`src/rtl/gate_truth_table_scanner.sv`:
```
// Drives a 2-input gate through {a,b} = 00..11, captures its output into a
// 4-bit truth table, and compares it against an expected table latched at start.
module gate_truth_table_scanner #(
  parameter int SETTLE_CYCLES = 2
) (
  input  logic       clk,
  input  logic       rst,
  input  logic       start,
  input  logic [3:0] exp_tt,
  input  logic       gate_in,
  output logic       a,
  output logic       b,
  output logic       busy,
  output logic       done,
  output logic       pass,
  output logic [3:0] tt
);

  typedef enum logic [1:0] {
    IDLE   = 2'd0,
    DRIVE  = 2'd1,
    SAMPLE = 2'd2,
    CHECK  = 2'd3
  } state_t;

  // Out-of-range settings are pinned to the nearest value the 4-bit counter supports.
  localparam int SETTLE_CLAMPED = (SETTLE_CYCLES < 1)  ? 1  :
                                  (SETTLE_CYCLES > 15) ? 15 : SETTLE_CYCLES;
  localparam logic [3:0] SETTLE_LAST = 4'(SETTLE_CLAMPED - 1);

  state_t     state_reg;
  logic [1:0] idx_reg;
  logic [3:0] cnt_reg;
  logic [3:0] exp_reg;
  logic       accept_start;

  assign accept_start = (state_reg == IDLE) && start;

  always_ff @(posedge clk) begin
    if (rst) begin
      state_reg <= IDLE;
      idx_reg   <= 2'd0;
      cnt_reg   <= 4'd0;
      exp_reg   <= 4'd0;
      a         <= 1'b0;
      b         <= 1'b0;
      busy      <= 1'b0;
      done      <= 1'b0;
      pass      <= 1'b0;
    end else begin
      done <= 1'b0;
      unique case (state_reg)
        IDLE: begin
          a <= 1'b0;
          b <= 1'b0;
          if (start) begin
            exp_reg   <= exp_tt;
            idx_reg   <= 2'd0;
            cnt_reg   <= 4'd0;
            pass      <= 1'b0;
            busy      <= 1'b1;
            state_reg <= DRIVE;
          end
        end
        DRIVE: begin
          cnt_reg <= cnt_reg + 4'd1;
          if (cnt_reg == SETTLE_LAST) begin
            state_reg <= SAMPLE;
          end
        end
        SAMPLE: begin
          if (idx_reg == 2'd3) begin
            a         <= 1'b0;
            b         <= 1'b0;
            state_reg <= CHECK;
          end else begin
            // Present the next vector on the same edge that advances the index.
            {a, b}    <= idx_reg + 2'd1;
            idx_reg   <= idx_reg + 2'd1;
            cnt_reg   <= 4'd0;
            state_reg <= DRIVE;
          end
        end
        CHECK: begin
          pass      <= (tt == exp_reg);
          done      <= 1'b1;
          busy      <= 1'b0;
          state_reg <= IDLE;
        end
        default: state_reg <= IDLE;
      endcase
    end
  end

  // Each table bit is captured only in the SAMPLE cycle of its own vector.
  for (genvar gi = 0; gi < 4; gi++) begin : g_tt_bit
    logic capture_en;
    assign capture_en = (state_reg == SAMPLE) && (idx_reg == 2'(gi));

    always_ff @(posedge clk) begin
      if (rst || accept_start) begin
        tt[gi] <= 1'b0;
      end else if (capture_en) begin
        tt[gi] <= gate_in;
      end
    end
  end

endmodule

```
`config.mk`:
```
export PLATFORM = asap7
export DESIGN_NAME = gate_truth_table_scanner
export DESIGN_NICKNAME = d
export VERILOG_FILES = /design/src/rtl/gate_truth_table_scanner.sv
export SDC_FILE = /design/constraint.sdc
export NUM_CORES = 1
export LEC_CHECK = 0
export ABC_AREA = 1
export BUFFER_PORTS_ARGS = -buffer_cell BUFx2_ASAP7_75t_R
export CORE_MARGIN = 1
export CORE_UTILIZATION = 50
export CORNER = TC
export DETAILED_ROUTE_END_ITERATION = 10
export PLACE_DENSITY_LB_ADDON = 0.25
export SKIP_CTS_REPAIR_TIMING = 1
export SLEW_MARGIN = 20
export SYNTH_ARGS = -nofsm -noshare
export SYNTH_HDL_FRONTEND = slang
export SYNTH_SLANG_ARGS = --single-unit
```
`constraint.sdc`:
```
# times in ps, capacitances in fF
create_clock -name clk -period 195 [get_ports clk]
set_clock_uncertainty 20 [all_clocks]
set_input_delay 0 -clock clk [delete_from_list [all_inputs] [get_ports clk]]
set_output_delay 0 -clock clk [all_outputs]
set_load 0.5 [all_outputs]
```
Word level (Yosys, flattened, before mapping). Index checks and enable logic that the tools add are counted.

Flip-flop bits (word level): 21. Latch bits: 0. Bits in writable memories: 0. ROM bits: 0. Input port bits: 8. Output and inout bits: 9. Logic and storage cells: 61. Memories: 0.

Add/subtract/negate cells: 2. Multiply operators: 0. Div/mod/pow operators: 0. Order comparisons: 0. Eq/ne operators: 11. Shift-type cells: 0. Muxes and demuxes: 19. Bitwise operators: 0. Reduce and logical (&&, ||, !) cells: 16.

Operators with widths (count): 4-bit case mux with 3 select lines (1); 2-bit two-way mux (5); 2-bit equality test, second input constant (4); 4-bit two-way mux (2); 1-bit case mux with 2 select lines (4); 2-bit case mux with 4 select lines (1); 2-bit inequality test, second input constant (3); 2-bit AND reduction (3); 3-bit AND reduction (2); 1-bit logical AND (5); 1-bit two-way mux (5); 4-bit by 1-bit adder with 4-bit output, second input constant (1); 2-bit by 1-bit equality test with 1-bit output, second input constant (2); 4-bit by 1-bit equality test with 1-bit output, second input constant (1); 4-bit equality test (1); 2-bit zero test (2); 2-bit case mux with 2 select lines (1); 2-bit nonzero test (2); 3-bit nonzero test (1); 2-bit by 1-bit adder with 2-bit output, second input constant (1); 1-bit logical OR (1).

Logic depth before layout (Yosys ltp). Gate-level depths: netlist of run 1.

Depth after elaboration: 3. Depth in mapped cells: 6. Depth with buffers taken out: 6.

Least setup slack after synthesis of run 1. Ideal clock, no wire load.

Path type: reg2reg. From: reg state_reg[0]. To: reg tt[0]. Setup time: 20.9 ps. Arrival: 186.2 ps. Required time: 154.1 ps. Slack: -32.1 ps. Cell stages (with the launch flop): 6. Path buffers: 0. Period minus slack after synthesis: 227.1 ps. Cell sequence: DFFHQNx1 -> NAND2x2 -> NOR2x2 -> NOR2x2 -> INVx1 -> AOI21x1.

Cells in the longest elaborated chain, start to end: 3. Elaborated cells on any way between the ends: 5. Those cells by class: eq/ne (1); reduce/logical (4).

Ends and longest elaborated chain: from (decl) (RTL line 31) `state_t state_reg;`; from (signal assigned) (RTL line 41) `state_reg <= IDLE;`; from (signal assigned) (RTL line 62) `state_reg <= DRIVE;`; from (signal assigned) (RTL line 68) `state_reg <= SAMPLE;`; 2-bit zero test (RTL line 37) `assign accept_start = (state_reg == IDLE) && start;`; 1-bit logical AND (RTL line 37); 1-bit logical OR (RTL line 101) `if (rst || accept_start) begin`; to (signal, indexed assignment) (RTL line 104) `tt[gi] <= gate_in;`; to (decl) (RTL line 16) `output logic [3:0] tt`.

Several ways; a longest one is shown, not always the timed one. A chain may end at the register's enable or synchronous reset.

Worst setup path after layout of run 1.
From: reg state_reg[1]. To: reg a.

Cells in the longest elaborated chain, start to end: 2. Elaborated cells on any way between the ends: 4. Those cells by class: eq/ne (1); mux (1); reduce/logical (2).

Ends and longest elaborated chain: 2-bit equality test or 2-bit zero test (tied branches) (RTL line 52) `unique case (state_reg)`; 1-bit case mux with 2 select lines or 2-bit nonzero test (tied branches); to (signal assigned) (RTL line 78) `{a, b} <= idx_reg + 2'd1;`; to (decl) (RTL line 11) `output logic a,`.

Several ways; a longest one is shown, not always the timed one.

==> flow_summary.ini, run 1 <==
[outcome]
status = finished with violations
violations = setup timing

[global_routing]
grt_start_max_net_pins = 13
grt_usage = 0.05862
overflow = 0
grt_pass1_wl_um = 451
grt_pass1_vias = 1078

[detailed_routing]
m3WireLength_um = 152
vias = 1216
first_iter_violations = 16
drc = 0
wl_per_cell_um = 1.307
m4_length_um = 24
first_pass_iters = 3
drt_wl_total_um = 298
viasPerCell = 5.333
wl_m2_um = 110
antenna_left = 0

[floorplanning]
coreArea_um2 = 32.46
initial_core_util = 0.5148
placementRows = 21
fp.dieW_um = 7.780
ios = 17
die_h_um = 7.780
dieArea_um2 = 60.53

[clock_tree]
clk_pin_slew_worst_paths_ps = 35
clockBufferDepth = 2
cts_tree = built
htreeDepth = 1
clock_sinks = 21
clock_latency_ps = 48
cts-root-buf = BUFx2
cts_buffers = 3

[logic_synthesis]
synth_seq_cells = 21
synth_most_common_cell = DFFHQNx1
syn-num-nets = 136
syn-cell-area_um2 = 16.71
seq_area_frac_synth = 0.3665
async_reset_ff_frac = 0
synth_top_flop_cell = DFFHQNx1
synth_area_per_cell_um2 = 0.1305
synthTopCellsByCount = 21 x DFFHQNx1, 20 x INVx1, 17 x AOI21x1
synth.distinct_cells = 20
yosysTopAreaCellShare = 0.3665
syn-instance-count = 128
ys.warnings.count = 1
yosysTopAreaCell = DFFHQNx1
synthTopCellsByArea = DFFHQNx1 37%, AOI21x1 12%, OAI21x1 9.8%

[pwr]
pwr_density_cell_nw_per_um2 = 12700
p_leak_nw = 20.87
vdd_ir_drop_max_uv = 10250
power.total_mw = 0.2889

[flow_run]
maxCapViolCount = 0

[sta]
tns_ps = -215.6
hold_violations = 0
finalCritPeriodShare = 1.097
rsz0062_at_grt = yes
fin_crit_ps = 214.0
slew_viol_final = 0
setup_viol = 18
worst_pin_slew_ps = 60.13
fmax_mhz = 4673
maxSlewHeadroom = 0.8121
fin_ws_ps = -19.00

[setup_path]
r2r_start = state_reg[1]
cp.arrival_ps = 230
path_max_fanout = 4
reg2regPathDepth = 4
reg2reg_to = a
end_kind = flip-flop
critical_path_class = flip-flop to flip-flop
required_ps = 211
r2r_slack_ps = -19
critPathLaunchType = flip-flop

[hold_path]
min_from = start
hp-class = primary input to flip-flop
hold_depth = 6
hold_path_end = cnt_reg[0]

[layout]
nets = 195
stdcell_area_um2 = 22.74
n_antenna_cell = 0
drive_gt1_frac = 0.4946
area_delta_synth_final_pct = 36.12

[place]
gp_congestion = 0.4800
dpl_cell_area_um2 = 20.14
io_buffer_count = 16
place_ws_ps = -20.93
dp_hpwl_um = 211.9
[routing by layer]
layer | global-route usage | part of all wire
M2 | 0.1308 | 0.37
M3 | 0.1099 | 0.51
M4 | 0.02311 | 0.081
M5 | 0.02544 | 0.034
M6 | 0 | 0
M7 | 0 | 0
[worst max path at each step]
stage	startpoint	end	slack, ps
finish	state_reg[1]	a	-19
CTS	state_reg[1]	cnt_reg[0]	-20
global route	state_reg[1]	idx_reg[1]	-25
floorplan	state_reg[0]	tt[3]	-19
global placement	state_reg[0]	cnt_reg[0]	-17
detailed placement	state_reg[1]	cnt_reg[0]	-21
[worst max-delay path, cell delays in order (launching register included)]
cell and delay, ps:
DFFHQNx2 80, INVx3 25, AND4x2 47, NOR2x2 17, AOI21x1 13
[final cells by class]
class	instances	area, µm²
fillers	165	9.710
inverters	24	1.166
multi-input cells	82	9.375
well taps	42	1.225
flip-flops and latches	21	6.153
repair buffers	55	4.403
clock buffers	4	0.4228
[cell families (layout without fill, tap and decap cells)]
logic type | after synthesis | in the layout | synth area share
xor gates and xnor gates | 4 | 4 | 0.03839
and+or+nand+nor | 38 | 39 | 0.2522
AOI/OAI and AO/OA | 39 | 39 | 0.2618
buffers and inverters | 26 | 83 | 0.08115
DFF | 21 | 21 | 0.3665
[through the flow]
stage	util	hold WS, ps	cells
2_1_floorplan	-	-11.28	128
3_3_place_gp	0.6204	7.385	197
3_5_place_dp	0.6204	7.520	197
4_1_cts	0.6334	-53.57	201
5_1_grt	0.7008	1.400	228
6_report	0.7008	1.708	228
[report_power, final]
group	leakage, nW	internal (mW)	total, mW	switching [mW]
clock network	0.512	0.0374	0.0778	0.0404
logic	15.6	0.0330	0.0694	0.0363
registers	4.76	0.135	0.142	0.00640
total	20.9	0.206	0.289	0.0832
[cells in the final DEF, fill, tap and decap left out, drive strengths merged, types with 2 or more instances in the layout]
cell and instances:
BUF 59, INV 24, DFFHQN 21, AOI21 17
NOR2 16, NAND2 15, OAI21 14, AO21 4
OA21 4, AND2 4, XNOR2 4, NAND3 2
Note: power is estimated with default switching activity, not from simulation.
==> run 2, diff against run 1 <==
==> constraint.sdc (replaced) <==
# times in ps, capacitances in fF
create_clock -name clk -period 195 [get_ports clk]
set_clock_uncertainty 20 [all_clocks]
set_input_delay 29.25 -clock clk [delete_from_list [all_inputs] [get_ports clk]]
set_output_delay 29.25 -clock clk [all_outputs]
set_load 0.5 [all_outputs]
==> flow_summary.ini, run 2 (same netlist as run 1, synthesis figures left out) <==
[sta]
hold_violations = 0
finalCritPeriodShare = 1.101
maxSlewHeadroom = 0.8276
fmax_mhz = 4659
rsz0062_at_grt = yes
worst_pin_slew_ps = 55.18
slew_viol_final = 0
tns_ps = -229.9
hold_ws_ps = 4.089
fin_ws_ps = -19.62
setup_viol = 20
fin_crit_ps = 214.6

[layout]
area_delta_synth_final_pct = 34.73
multiInputGateArea_um2 = 9.375
stdcell_area_um2 = 22.51
drive_gt1_frac = 0.5028
final_cell_mix = 27 x BUFx2, 25 x BUFx3, 19 x DFFHQNx1
layout_commonest_cell = BUFx2
n_antenna_cell = 0
nets = 190
fill_cells = 177
seq_area_um2 = 6.153

[setup_path]
cp.arrival_ps = 231
required_ps = 211
end_kind = flip-flop
path_max_fanout = 3
r2r_start = state_reg[0]
critPathLaunchType = flip-flop
path_cells = BUFx3, AND4x2, NOR2x2, AOI21x1
crit_path_top_delay_cell = DFFHQNx2
critical_path_class = flip-flop to flip-flop
reg2reg_to = a
reg2regPathDepth = 4
r2r_slack_ps = -20
max_stage_delay_ps = 76
crit_buf_inv = 1
crit_family = flip-flops

[place]
dpl_cell_area_um2 = 20.22
io_buffer_count = 16
gp_congestion = 0.4786
dp_hpwl_um = 221.8

[detailed_routing]
first_pass_iters = 2
first_iter_violations = 8
antenna_left = 0
viasPerCell = 5.287
drt_wl_total_um = 283
wl_per_cell_um = 1.269
vias = 1179
drc = 0

[pwr]
p_int_mw = 0.2031
pwr-share-seq = 0.495
vdd_ir_drop_max_uv = 8717
clockPowerShare = 0.276
power.switching_mw = 0.08314
p_leak_nw = 21.71
power.total_mw = 0.2863
swShare = 0.2905
pwr_density_cell_nw_per_um2 = 12720
p_comb_frac = 0.229

[floorplanning]
fp.dieW_um = 7.780
placementRows = 21
dieArea_um2 = 60.53
ios = 17
initial_core_util = 0.5148
coreArea_um2 = 32.46
die_h_um = 7.780

[clock_tree]
clk_pin_slew_worst_paths_ps = 40
clock_sinks = 21
cts_tree = built
htreeDepth = 1
clockBufferDepth = 2
clock_latency_ps = 49
cts-root-buf = BUFx2
cts_buffers = 3

[global_routing]
busiest_layer = M2
grt_start_max_net_pins = 13
grtUsagem4 = 0.02031
grt_pass1_vias = 1134
grt_usage = 0.05958
grt_pass1_wl_um = 453
m2_usage = 0.1268
use_m3 = 0.1158
overflow = 0

[flow_run]
maxCapViolCount = 0

[hold_path]
hold_path_end = done
hold_depth = 3
min_from = rst
hp-class = primary input to flip-flop

[outcome]
status = finished with violations
violations = setup timing
## run 2: cell count changes in the layout (fill, tap and decap cells not counted)
cell / delta
BUFx4f: -1
INVx2: +3
INVx4: +1
BUFx2: -18
BUFx6f: -2
INVx1: -4
BUFx3: +16
## run 2: how the worst max path moves through the flow
stage | cells past startpoint | start | endpoint | slack, ps
4_1_cts | 4 | state_reg[1] | a | -21
6_report | 4 | state_reg[0] | a | -20
3_5_place_dp | 5 | state_reg[1] | cnt_reg[0] | -21
3_3_place_gp | 5 | state_reg[0] | cnt_reg[0] | -17
5_1_grt | 6 | state_reg[1] | a | -26
2_1_floorplan | 5 | state_reg[0] | tt[3] | -19
## run 2: worst reg2reg max path, delay by kind of cell (launching register included)
kind | cells | stage delay [ps]
compound gates | 1 | 12
simple gates | 2 | 63
flops | 1 | 76
buf+inv | 1 | 31
## run 2: final cells by class
type	instances	area share
inverters	24	0.05570
repair buffers	50	0.1813
multi-input cells	82	0.4165
clock buffers	4	0.01878
flip-flops and latches	21	0.2733
well taps	42	0.05440
## run 2: power groups by stage
| stage | combinational [mW] | sequential (mW) | clock, mW |
|---|---|---|---|
| after global routing | 0.0686 | 0.142 | 0.0843 |
| final | 0.0656 | 0.142 | 0.0791 |
| after global placement | 0.0587 | 0.147 | 0 |
| after detailed placement | 0.0596 | 0.147 | 0 |
| after floorplan | 0.0437 | 0.148 | 0 |
| after CTS | 0.0597 | 0.142 | 0.0789 |
## run 2: stage by stage
stage          instances  setup WS [ps]    util
2_1_floorplan        128         -19.13       -
3_3_place_gp         198         -16.72  0.6231
3_5_place_dp         198         -21.28  0.6231
4_1_cts              202         -21.35  0.6361
5_1_grt              223         -25.89  0.6936
6_report             223         -19.62  0.6936
## run 2: metal layers
metal | up-vias | wire length [µm] | share of wire
M1 | 509 | - | -
M2 | 618 | 115 | 0.41
M3 | 40 | 137 | 0.48
M4 | 12 | 18 | 0.064
M5 | 0 | 12 | 0.042
M6 | 0 | 0 | 0
M7 | - | 0 | 0
